==> src/rtl/mp_add_seq_if.sv <==
// mp_add_seq_if: request/result bundle between a controller (master) and the mp_add_seq sequencer (slave)
// Signals: start, op_sub, carry_in, a_in, b_in (request, plus accum when MP_ADD_SEQ_ACCUM_EN is defined);
//          ready, done, result, sign, overflow, carry_out, zero (status and result).
interface mp_add_seq_if #(
   parameter int NBYTES = 4
);
   localparam int W = 8 * NBYTES;
   logic start, op_sub, carry_in;
   logic [W-1:0] a_in, b_in;
`ifdef MP_ADD_SEQ_ACCUM_EN
   logic accum;
`endif
   logic ready, done, sign, overflow, carry_out, zero;
   logic [W-1:0] result;
   modport master (
      output start, op_sub, carry_in, a_in, b_in,
`ifdef MP_ADD_SEQ_ACCUM_EN
      output accum,
`endif
      input ready, done, result, sign, overflow, carry_out, zero
   );
   modport slave (
      input start, op_sub, carry_in, a_in, b_in,
`ifdef MP_ADD_SEQ_ACCUM_EN
      input accum,
`endif
      output ready, done, result, sign, overflow, carry_out, zero
   );
endinterface

==> src/rtl/mp_add_seq.sv <==
// mp_add_seq: NBYTES-wide add/subtract computed one byte per clock, LSB first, through one 8-bit adder slice
// Ports: clk, reset (synchronous, active-high); bus (mp_add_seq_if.slave) carries start/op_sub/carry_in/a_in/b_in
//        in and ready/done/result/sign/overflow/carry_out/zero out.
// Optional: defining MP_ADD_SEQ_ACCUM_EN adds bus.accum, which takes operand A from the current result.
module mp_add_seq #(
   parameter int NBYTES = 4
) (
   input logic         clk,
   input logic         reset,
   mp_add_seq_if.slave bus
);
   localparam int W = 8 * NBYTES;
   localparam int IW = NBYTES > 1 ? $clog2(NBYTES) : 1;
   localparam logic [IW-1:0] LAST = IW'(NBYTES - 1);
   typedef enum logic [1:0] {IDLE, RUN, DONE} state_t;
   state_t state_q;
   logic [W-1:0] a_q, b_q, res_q, res_d, a_sel;
   logic [IW-1:0] idx_q;
   logic carry_q, done_q, sign_q, ovf_q, cout_q, zero_q;
   logic [7:0] a_byte, b_byte;
   logic [8:0] sum_d;
`ifdef MP_ADD_SEQ_ACCUM_EN
   assign a_sel = bus.accum ? res_q : bus.a_in;
`else
   assign a_sel = bus.a_in;
`endif
   // res_d is the result with the current byte merged in, so zero sees the top byte too
   always_comb begin
      a_byte = a_q[{idx_q, 3'b000} +: 8];
      b_byte = b_q[{idx_q, 3'b000} +: 8];
      sum_d = {1'b0, a_byte} + {1'b0, b_byte} + {8'd0, carry_q};
      res_d = res_q;
      res_d[{idx_q, 3'b000} +: 8] = sum_d[7:0];
   end
   always_ff @(posedge clk) begin
      if (reset) begin
         state_q <= IDLE;
         a_q <= '0;
         b_q <= '0;
         res_q <= '0;
         idx_q <= '0;
         carry_q <= 1'b0;
         done_q <= 1'b0;
         sign_q <= 1'b0;
         ovf_q <= 1'b0;
         cout_q <= 1'b0;
         zero_q <= 1'b0;
      end else begin
         done_q <= state_q == DONE;
         case (state_q)
            IDLE: if (bus.start) begin
               a_q <= a_sel;
               b_q <= bus.op_sub ? ~bus.b_in : bus.b_in;
               // subtract is A + ~B + 1
               carry_q <= bus.op_sub | bus.carry_in;
               idx_q <= '0;
               res_q <= '0;
               state_q <= RUN;
            end
            RUN: begin
               res_q <= res_d;
               carry_q <= sum_d[8];
               if (idx_q == LAST) begin
                  sign_q <= sum_d[7];
                  ovf_q <= (a_byte[7] == b_byte[7]) && (sum_d[7] != a_byte[7]);
                  cout_q <= sum_d[8];
                  zero_q <= res_d == '0;
                  state_q <= DONE;
               end else begin
                  idx_q <= idx_q + 1'b1;
               end
            end
            default: state_q <= IDLE;
         endcase
      end
   end
   assign bus.ready = state_q == IDLE;
   assign bus.done = done_q;
   assign bus.result = res_q;
   assign bus.sign = sign_q;
   assign bus.overflow = ovf_q;
   assign bus.carry_out = cout_q;
   assign bus.zero = zero_q;
endmodule
==> src/flat_wrapper.sv <==
// flat-port wrapper written by rule: the top's interface ports become plain ports
module mp_add_seq_flat 
#(
   parameter int NBYTES = 4
)
  (clk, reset, bus_start, bus_op_sub, bus_carry_in, bus_a_in, bus_b_in, bus_ready, bus_done, bus_result, bus_sign, bus_overflow, bus_carry_out, bus_zero);
  mp_add_seq_if #(.NBYTES(NBYTES)) bus_i ();
  input logic clk;
  input logic reset;
  input wire logic [$bits(bus_i.start)-1:0] bus_start;
  input wire logic [$bits(bus_i.op_sub)-1:0] bus_op_sub;
  input wire logic [$bits(bus_i.carry_in)-1:0] bus_carry_in;
  input wire logic [$bits(bus_i.a_in)-1:0] bus_a_in;
  input wire logic [$bits(bus_i.b_in)-1:0] bus_b_in;
  output wire logic [$bits(bus_i.ready)-1:0] bus_ready;
  output wire logic [$bits(bus_i.done)-1:0] bus_done;
  output wire logic [$bits(bus_i.result)-1:0] bus_result;
  output wire logic [$bits(bus_i.sign)-1:0] bus_sign;
  output wire logic [$bits(bus_i.overflow)-1:0] bus_overflow;
  output wire logic [$bits(bus_i.carry_out)-1:0] bus_carry_out;
  output wire logic [$bits(bus_i.zero)-1:0] bus_zero;
  assign bus_i.start = bus_start;
  assign bus_i.op_sub = bus_op_sub;
  assign bus_i.carry_in = bus_carry_in;
  assign bus_i.a_in = bus_a_in;
  assign bus_i.b_in = bus_b_in;
  assign bus_ready = bus_i.ready;
  assign bus_done = bus_i.done;
  assign bus_result = bus_i.result;
  assign bus_sign = bus_i.sign;
  assign bus_overflow = bus_i.overflow;
  assign bus_carry_out = bus_i.carry_out;
  assign bus_zero = bus_i.zero;
  mp_add_seq #(.NBYTES(NBYTES)) u_core (.clk(clk), .reset(reset), .bus(bus_i));
endmodule
==> config.mk <==
export PLATFORM = asap7
export DESIGN_NAME = mp_add_seq_flat
export DESIGN_NICKNAME = d
export VERILOG_FILES = /design/src/rtl/mp_add_seq_if.sv /design/src/rtl/mp_add_seq.sv /design/src/flat_wrapper.sv
export SDC_FILE = /design/constraint.sdc
export NUM_CORES = 1
export LEC_CHECK = 0
export ABC_AREA = 1
export ABC_CLOCK_PERIOD_IN_PS = 1500
export BUFFER_PORTS_ARGS = -buffer_cell BUFx4_ASAP7_75t_R
export CORE_MARGIN = 1
export CORE_UTILIZATION = 60
export CORNER = TC
export CTS_BUF_LIST = BUFx2_ASAP7_75t_R BUFx4_ASAP7_75t_R BUFx8_ASAP7_75t_R
export CTS_CLUSTER_SIZE = 8
export DETAILED_ROUTE_END_ITERATION = 7
export HOLD_SLACK_MARGIN = 15.0
export PLACE_DENSITY = 0.84
export SETUP_SLACK_MARGIN = 2.0
export SYNTH_ARGS = -nofsm -noshare
export SYNTH_HDL_FRONTEND = slang
export SYNTH_SLANG_ARGS = --single-unit
==> constraint.sdc <==
# times in ps, capacitances in fF
create_clock -name clk -period 1500 [get_ports clk]
set_input_delay 300 -clock clk [delete_from_list [all_inputs] [get_ports clk]]
set_output_delay 300 -clock clk [all_outputs]
set_load 2 [all_outputs]
==> results of run 1 <==
## critical path: cells and delay by family, from the launching register on
| kind | cells | cell delay [ps] |
|---|---|---|
| buffers and inverters | 2 | 96 |
| AND/OR/NAND/NOR | 10 | 268 |
| AO/OA/AOI/OAI | 10 | 238 |
| flip-flops | 1 | 143 |
| adder cells (fa/ha/maj) | 2 | 157 |
## metal layers
layer  up-vias  routed length, µm
M7           -                  0
M2        3370                627
M6           0                  0
M3         372                871
M5           0                 71
M1        2612                  -
M4          75                161
## report_power, final
group          internal [W]  leakage (nW)  switching (W)
Clock             0.0000156          1.94      0.0000285
Combinational     0.0000294          70.9      0.0000360
Sequential        0.0000904          23.8     0.00000500
Total              0.000135          96.6      0.0000695
## logic make-up (layout without fill, tap and decap cells)
group	after synthesis	after routing	synth area share
flip-flops	106	106	0.325
XOR/XNOR	39	39	0.0658
buffers and inverters	171	244	0.110
AND/OR/NAND/NOR	215	215	0.211
AO/OA/AOI/OAI	238	238	0.282
adder cells (fa/ha/maj)	3	3	0.00643
## synthesized netlist by cell type (all sizes together)
cell and instances:
AOI21 54, OA21 58, AOI22 2, AO22 4, FA 3, DFFHQN 106, NOR2 62, AO32 9
OR3 6, NAND2 84, OA211 34, AND3 4, BUF 51, NAND3 4, XOR2 7, AO221 4
AO21 24, OAI21 35, OAI22 14, AND2 52, INV 120, NOR3 3, XNOR2 32
## final timing paths
check | start | endpoint | slack (ps) | cells past startpoint
max | u_core.idx_q[0] | u_core.bus.zero | 577 | 24
min | u_core.bus.result[25] | u_core.bus.result[25] | 68 | 2
max reg2reg | u_core.idx_q[0] | u_core.bus.zero | 577 | 24
min reg2reg | u_core.bus.result[25] | u_core.bus.result[25] | 68 | 2
## placed cells by master (no fill, tap or decap), types with 2 or more instances in the layout
master    synthesis  layout
AND2x2           52      52
AND3x1            4       4
AO21x1           23      23
AO221x1           4       4
AO22x1            4       4
AO32x1            9       9
AOI21x1          54      54
AOI22x1           2       2
BUFx3             4       2
BUFx4             0     115
DFFHQNx1        106     105
FAx1              3       3
INVx1           114     112
INVx2             3       5
INVx3             1       3
INVx4             1       2
INVx6             0       2
NAND2x1          77      77
NAND2x2           7       7
NAND3x1           4       4
NOR2x1           55      55
NOR2x2            7       7
NOR3x1            3       3
OA211x2          34      34
OA21x2           58      58
OAI21x1          35      35
OAI22x1          14      14
OR3x1             6       6
XNOR2x2          32      32
XOR2x2            6       6
## area by class of cell
class	count	area, µm²
multi-input cells	495	53.9
fillers	781	50.0
flip-flops and latches	106	30.9
repair buffers	108	11.0
inverters	120	5.50
well taps	92	2.68
clock buffers	11	1.17
clock inverters	5	0.467
## flip-flops by register name (all words and copies together) (netlist names), 2 cells and up
| name | flops |
|---|---|
| u_core.state_q | 2 |
| u_core.a_q | 32 |
| u_core.b_q | 32 |
| u_core.idx_q | 2 |
| u_core.bus.result | 32 |
## through the flow
step,hold WS (ps),util,power [W]
2_1_floorplan,64.4,-,0.000156
3_3_place_gp,67.1,0.668,0.000164
3_5_place_dp,68.7,0.668,0.000164
4_1_cts,67.9,0.679,0.000205
5_1_grt,71.1,0.679,0.000211
6_report,67.8,0.679,0.000205
==> metrics.yaml, run 1 <==
sta:
  timing.fmax_mhz: 1080
  setup_viol: 0
  drv_slew: 0
  finalCritPeriodShare: 0.616
  tightest_slew_ps: 283
  fin_skew_ps: 5.39
  hold_violations: 0
  slew_headroom: 0.117
  setup_ws_ps: 577
  rsz0062_at_grt: "no"
  finalSetupTns_ps: 0
  period_needed_ps: 923
synthesis:
  synthCells: 772
  synth-seq-cells: 106
  syn_nets: 844
  synth_seq_area_share: 0.325
  avgSynthCellArea_um2: 0.123
  synth_top_cell_by_area: "DFFHQNx1"
  ys_warn_count: 1
  synth_cell_types: 35
  synth_top_cell_area_share: 0.325
  yosys-top-cells-area: "DFFHQNx1 32%, NAND2x1 7.1%, AOI21x1 6.6%"
  synth_area_um2: 95.3
clock_network:
  tritoncts: "built"
  htree_levels: 3
  clock-sinks: 106
  cts_resized: 0
  cts_buffers: 9
  cts_setup_buffers: 0
  cts_hold_buf: 0
  clkLatencyLatePin_ps: 68
  path_clk_slew_ps: 32
  cts_root_buffer: "BUFx4"
  clockBufferDepth: 2
grt:
  grt_pass1_wl_mm: 2.84
  grtUsagem4: 0.0297
  grt_remaining_overflow: 0
  use_m2: 0.219
  track_usage: 0.102
  grt_max_degree: 86
  top_usage_layer: "M2"
  grt_pass1_vias: 6177
  grt_use_m3: 0.211
cells_and_area:
  drive_gt1_frac: 0.391
  nNetsFinal: 912
  antenna_cells: 0
  fin_cells: 937
  area_growth_pct: 10.9
  fin_area_um2: 106
worst_setup_path:
  slowest_stage: "DFFHQNx2"
  critPathKind: "reg2reg"
  slowest_delay_ps: 143
  cp_cell_sequence: "NAND2x1 > INVx1 > AO22x1 > AO221x1 > FAx1 > INVx1 > OAI21x1 > OAI21x1 > OAI21x1 > OAI21x1 > NAND2x1 > AO21x1 > FAx1 > AND3x1 > AO21x1 > NOR3x1 > NAND3x1 > AOI21x1 > NAND3x1 > NOR2x1 > NAND2x1 > NOR2x1 > NAND3x1 > AOI21x1"
  startpoint_type: "flop"
  crit_top_cell: "OAI21x1"
  worstSetupEndpointType: "flop"
  arrival_ps: 976
  crit_fanout: 33
  crit_required_ps: 1552
place:
  placed_cells: 921
  place_ws_ps: 585
  portBuffers: 106
  dpl.hpwl_mm: 1.37
  place_area_um2: 104
  place.gp.congestion: 0.574
floorplan:
  die_width_um: 14.6
  ioPinCount: 107
  fp.dieArea_um2: 213
  core-area_um2: 156
  start_util: 0.612
  num_rows: 46
  die_y_um: 14.6
pwr:
  power.leakage_nw: 96.6
  ir_worst_vdd_v: 0.000629
  powerDensity_nw_per_um2: 1940
detailed_routing:
  drc: 0
  wl_mm: 1.73
  routedWlPerCell_um: 1.85
  vias_per_cell: 6.86
  drtIter0Drc: 171
  first_pass_iters: 4
  postRouteAntennaNets: 0
  vias: 6429
worst_hold_path:
  hp-class: "reg2reg"
run:
  drv_cap: 0
status:
  outcome: "finished, final reports clean"
Power figures use the tool's default switching activity.
==> run 2: changes to the inputs <==
--- a/config.mk
+++ b/config.mk
@@ -6,7 +6,7 @@
 export NUM_CORES = 1
 export LEC_CHECK = 0
 export ABC_AREA = 1
-export ABC_CLOCK_PERIOD_IN_PS = 1500
+export ABC_CLOCK_PERIOD_IN_PS = 900
 export BUFFER_PORTS_ARGS = -buffer_cell BUFx4_ASAP7_75t_R
 export CORE_MARGIN = 1
 export CORE_UTILIZATION = 60
==> constraint.sdc (replaced) <==
# times in ps, capacitances in fF
create_clock -name clk -period 900 [get_ports clk]
set_input_delay 180 -clock clk [delete_from_list [all_inputs] [get_ports clk]]
set_output_delay 180 -clock clk [all_outputs]
set_load 2 [all_outputs]
==> run 2 against run 1 <==
Fmax is 18% higher. Die area did not move. Clock power rose by 66%. Largest cell class unchanged. Critical path depth up 3. Critical endpoint unchanged.
==> metrics.yaml, run 2 (same netlist as run 1, synthesis figures left out) <==
status:
  outcome: "finished, final reports clean"
cells_and_area:
  fin_area_um2: 106
  final_cell_mix: "115 x BUFx4, 112 x INVx1, 105 x DFFHQNx1"
  fillers: 787
  final_common_cell: "BUFx4"
  antenna_cells: 0
  area_growth_pct: 11.3
  drive_gt1_frac: 0.394
  nNetsFinal: 917
worst_setup_path:
  crit_required_ps: 964
  crit_family: "compound AO/OA/AOI/OAI gates"
  crit_fanout: 32
  reg2reg_depth: 27
  reg2reg_to: "u_core.bus.zero"
  r2r_slack_ps: 115
  worstSetupEndpointType: "flop"
  slowest_stage: "DFFHQNx2"
  cp_num_buf_inv: 5
  startpoint_type: "flop"
  crit_top_cell: "OAI21x1"
  slowest_delay_ps: 79
  r2r_start: "u_core.idx_q[0]"
  critPathKind: "reg2reg"
  arrival_ps: 849
grt:
  grt_remaining_overflow: 0
  grt_pass1_wl_mm: 2.91
  grt_max_degree: 86
  track_usage: 0.106
  grt_pass1_vias: 6141
worst_hold_path:
  min-delay-start: "u_core.state_q[0]"
  min_path_cells: 1
  whs_endpoint: "u_core.bus.done"
  hp-class: "reg2reg"
floorplan:
  die_y_um: 14.6
  core-area_um2: 156
  fp.dieArea_um2: 213
  ioPinCount: 107
  start_util: 0.612
  die_width_um: 14.6
  num_rows: 46
detailed_routing:
  wl_mm: 1.76
  drc: 0
  drtIter0Drc: 156
  vias_per_cell: 6.87
  routedWlPerCell_um: 1.87
  vias: 6469
  postRouteAntennaNets: 0
  first_pass_iters: 4
clock_network:
  clockBufferDepth: 2
  clock-sinks: 106
  cts_hold_buf: 0
  htree_levels: 3
  cts_root_buffer: "BUFx4"
  cts_buffers: 9
  cts_resized: 0
  clkLatencyLatePin_ps: 69
  cts_setup_buffers: 0
  path_clk_slew_ps: 31
  tritoncts: "built"
sta:
  drv_slew: 0
  finalSetupTns_ps: 0
  setup_viol: 0
  worst_hold_slack_ps: 67.2
  timing.fmax_mhz: 1270
  fin_skew_ps: 5.32
  rsz0062_at_grt: "no"
  slew_headroom: 0.119
  period_needed_ps: 785
  finalCritPeriodShare: 0.872
  tightest_slew_ps: 282
  hold_violations: 0
pwr:
  p_switching_w: 0.000116
  swShare: 0.339
  power_frac_comb: 0.328
  seqPwrFrac: 0.458
  p_int_w: 0.000226
  ir_worst_vdd_v: 0.00112
  clkPwrFrac: 0.214
  powerDensity_nw_per_um2: 3230
  power.leakage_nw: 97.4
place:
  portBuffers: 106
  place_area_um2: 104
  dpl.hpwl_mm: 1.40
  place.gp.congestion: 0.576
run:
  drv_cap: 0
## run 2: area by class of cell
type                       count  area (µm²)  area share
clock buffer                  11        1.17      0.0110
inverter                     120        5.50      0.0518
clock inverter                 5       0.467     0.00440
tap                           92        2.68      0.0253
multi-input combinational    495        53.9       0.508
timing repair buffer         113        11.4       0.108
sequential                   106        30.9       0.292
## run 2: power by group through the flow
stage / Clock (W) / Sequential, W / Combinational [W]
3_5_place_dp: 0 / 0.000163 / 0.000112
4_1_cts: 0.0000741 / 0.000157 / 0.000112
5_1_grt: 0.0000780 / 0.000157 / 0.000118
3_3_place_gp: 0 / 0.000163 / 0.000111
6_report: 0.0000733 / 0.000157 / 0.000112
2_1_floorplan: 0 / 0.000162 / 0.0000977
## run 2: worst max-delay path by stage
stage / to / startpoint / cells after the start
floorplan: u_core.bus.zero / u_core.idx_q[0] / 28
global placement: u_core.bus.zero / u_core.idx_q[0] / 27
finish: u_core.bus.zero / u_core.idx_q[0] / 27
CTS: u_core.bus.zero / u_core.idx_q[0] / 27
detailed placement: u_core.bus.zero / u_core.idx_q[0] / 27
global route: u_core.bus.zero / u_core.idx_q[0] / 27
## run 2: worst register-to-register path, stage by stage, from the launching register on
cell      delay, ps
DFFHQNx2         79
BUFx3            62
NAND2x1          44
BUFx3            38
INVx1            39
AO22x1           38
AO221x1          37
FAx1             37
INVx1            29
OAI21x1          15
OAI21x1          15
OAI21x1          18
OAI21x1          17
NAND2x1          13
AO21x1           32
FAx1             46
BUFx3            30
AND3x1           27
AO21x1           22
NOR3x1           20
NAND3x1          18
AOI21x1          15
NAND3x1          19
NOR2x1           15
NAND2x1          14
NOR2x1           14
NAND3x1          17
AOI21x1          12
## run 2: layer usage
metal  wire, µm  track usage  share of wire  up-vias
M7            0            0              0        -
M6            0            0              0        0
M5           69       0.0380          0.039        0
M4          148       0.0279          0.084       67
M3          912        0.221           0.52      341
M2          634        0.226           0.36     3439
M1            -            -              -     2622
## run 2: stage by stage
step / power (W) / setup WS (ps) / util / cells
2_1_floorplan: 0.000259 / 164 / - / 772
3_3_place_gp: 0.000274 / 147 / 0.671 / 926
3_5_place_dp: 0.000275 / 131 / 0.671 / 926
4_1_cts: 0.000343 / 125 / 0.682 / 942
5_1_grt: 0.000353 / 80.2 / 0.682 / 942
6_report: 0.000343 / 115 / 0.682 / 942
==> run 3: changes to the inputs <==
--- a/config.mk
+++ b/config.mk
@@ -9,13 +9,13 @@
 export ABC_CLOCK_PERIOD_IN_PS = 900
 export BUFFER_PORTS_ARGS = -buffer_cell BUFx4_ASAP7_75t_R
 export CORE_MARGIN = 1
-export CORE_UTILIZATION = 60
+export CORE_UTILIZATION = 55
 export CORNER = TC
 export CTS_BUF_LIST = BUFx2_ASAP7_75t_R BUFx4_ASAP7_75t_R BUFx8_ASAP7_75t_R
 export CTS_CLUSTER_SIZE = 8
 export DETAILED_ROUTE_END_ITERATION = 7
 export HOLD_SLACK_MARGIN = 15.0
-export PLACE_DENSITY = 0.84
+export PLACE_DENSITY = 0.78
 export SETUP_SLACK_MARGIN = 2.0
 export SYNTH_ARGS = -nofsm -noshare
 export SYNTH_HDL_FRONTEND = slang
==> run 3 against run 2 <==
Sequential power barely moved. Critical path type unchanged. Non-clock buffer count did not move. First-iteration DRC count decreased by 5.1%. Fmax down 5.3%. Clock-buffer cell count increased by 3. Highest routed layer unchanged.
==> metrics.yaml, run 3 (same netlist as run 1, synthesis figures left out) <==
sta:
  hold_violations: 0
  period_needed_ps: 829
  timing.fmax_mhz: 1210
  tightest_slew_ps: 247
  setup_ws_ps: 70.8
  rsz0062_at_grt: "no"
  setup_viol: 0
  finalCritPeriodShare: 0.921
  finalSetupTns_ps: 0
  slew_headroom: 0.228
  fin_skew_ps: 5.11
  drv_slew: 0
place:
  dpl.hpwl_mm: 1.41
  portBuffers: 106
  place_area_um2: 105
  place.gp.congestion: 0.576
  place_ws_ps: 74.9
cells_and_area:
  final_cell_mix: "115 x BUFx4, 112 x INVx1, 105 x DFFHQNx1"
  nNetsFinal: 917
  area_growth_pct: 11.4
  final_common_cell: "BUFx4"
  drive_gt1_frac: 0.394
  antenna_cells: 0
  fin_area_um2: 106
detailed_routing:
  vias_per_cell: 6.82
  postRouteAntennaNets: 0
  wl_mm: 1.79
  routedWlPerCell_um: 1.89
  drc: 0
  first_pass_iters: 4
  vias: 6452
  drtIter0Drc: 148
grt:
  grt_pass1_wl_mm: 2.94
  grt_pass1_vias: 6163
  grt_max_degree: 83
  grt_remaining_overflow: 0
  track_usage: 0.0983
worst_setup_path:
  crit_fanout: 17
  critPathKind: "reg2reg"
  crit_required_ps: 953
  r2r_start: "u_core.idx_q[1]"
  startpoint: "u_core.idx_q[1]"
  arrival_ps: 882
  worstSetupEndpointType: "flop"
  startpoint_type: "flop"
  reg2reg_depth: 25
run:
  drv_cap: 0
floorplan:
  start_util: 0.560
  core-area_um2: 170
  die_y_um: 15.2
  die_width_um: 15.2
  ioPinCount: 107
  fp.dieArea_um2: 230
  num_rows: 48
clock_network:
  cts_setup_buffers: 0
  cts_buffers: 9
  cts_hold_buf: 0
  clkLatencyLatePin_ps: 68
  cts_root_buffer: "BUFx4"
  clock-sinks: 106
  htree_levels: 3
  path_clk_slew_ps: 28
  clockBufferDepth: 2
  cts_resized: 0
  tritoncts: "built"
status:
  outcome: "finished, final reports clean"
worst_hold_path:
  hp-class: "reg2reg"
  min-delay-start: "u_core.bus.zero"
  min_path_cells: 2
pwr:
  powerDensity_nw_per_um2: 3220
  ir_worst_vdd_v: 0.00102
  power.leakage_nw: 97.4
## run 3: changes by cell type in the layout (fill, tap and decap cells not counted), sizes merged
cell,change
INV,-3
BUF,+3
## run 3: cell type report
class | count | area, µm²
fillers | 929 | 63.9
multi-input cells | 495 | 53.9
flip-flops and latches | 106 | 30.9
repair buffers | 113 | 11.4
inverters | 120 | 5.50
well taps | 96 | 2.80
clock buffers | 14 | 1.49
clock inverters | 2 | 0.131
## run 3: metal layers
metal / wire, µm / global-route usage / up-vias
M7: 0 / 0 / -
M6: 0 / 0 / 0
M1: - / - / 2622
M2: 666 / 0.217 / 3431
M5: 63 / 0.0311 / 0
M3: 905 / 0.205 / 329
M4: 154 / 0.0233 / 70
## run 3: worst paths after layout
check / slack (ps) / to
setup / recovery: 71 / u_core.bus.zero
hold / removal: 68 / u_core.bus.zero
setup reg to reg: 71 / u_core.bus.zero
hold reg to reg: 68 / u_core.bus.zero
## run 3: power by group
| group | internal, W | total (W) | switching (W) |
|---|---|---|---|
| sequential | 0.000151 | 0.000157 | 0.00000628 |
| combinational | 0.0000491 | 0.000112 | 0.0000626 |
| clock | 0.0000295 | 0.0000730 | 0.0000435 |
| total | 0.000229 | 0.000342 | 0.000112 |
## run 3: critical path, stage by stage, from the launching register on
cell and delay, ps:
DFFHQNx1 104, INVx4 49, NAND2x2 55, INVx3 34, AO22x1 36, AO221x1 36, FAx1 33, INVx1 29
OAI21x1 15, OAI21x1 15, OAI21x1 18, OAI21x1 17, NAND2x1 13, AO21x1 33, FAx1 122, AND3x1 42
AO21x1 27, NOR3x1 19, NAND3x1 14, AOI21x1 17, NAND3x1 13, NOR2x1 13, NAND2x1 11, NOR2x1 13
NAND3x1 11, AOI21x1 12
## run 3: through the flow
step | total power [W] | instances | utilization | hold slack (ps)
after floorplan | 0.000259 | 772 | - | 64.4
after global placement | 0.000274 | 930 | 0.615 | 67.7
after detailed placement | 0.000275 | 930 | 0.615 | 68.3
after CTS | 0.000343 | 946 | 0.624 | 68.1
after global routing | 0.000352 | 946 | 0.624 | 70.6
final | 0.000342 | 946 | 0.624 | 67.9
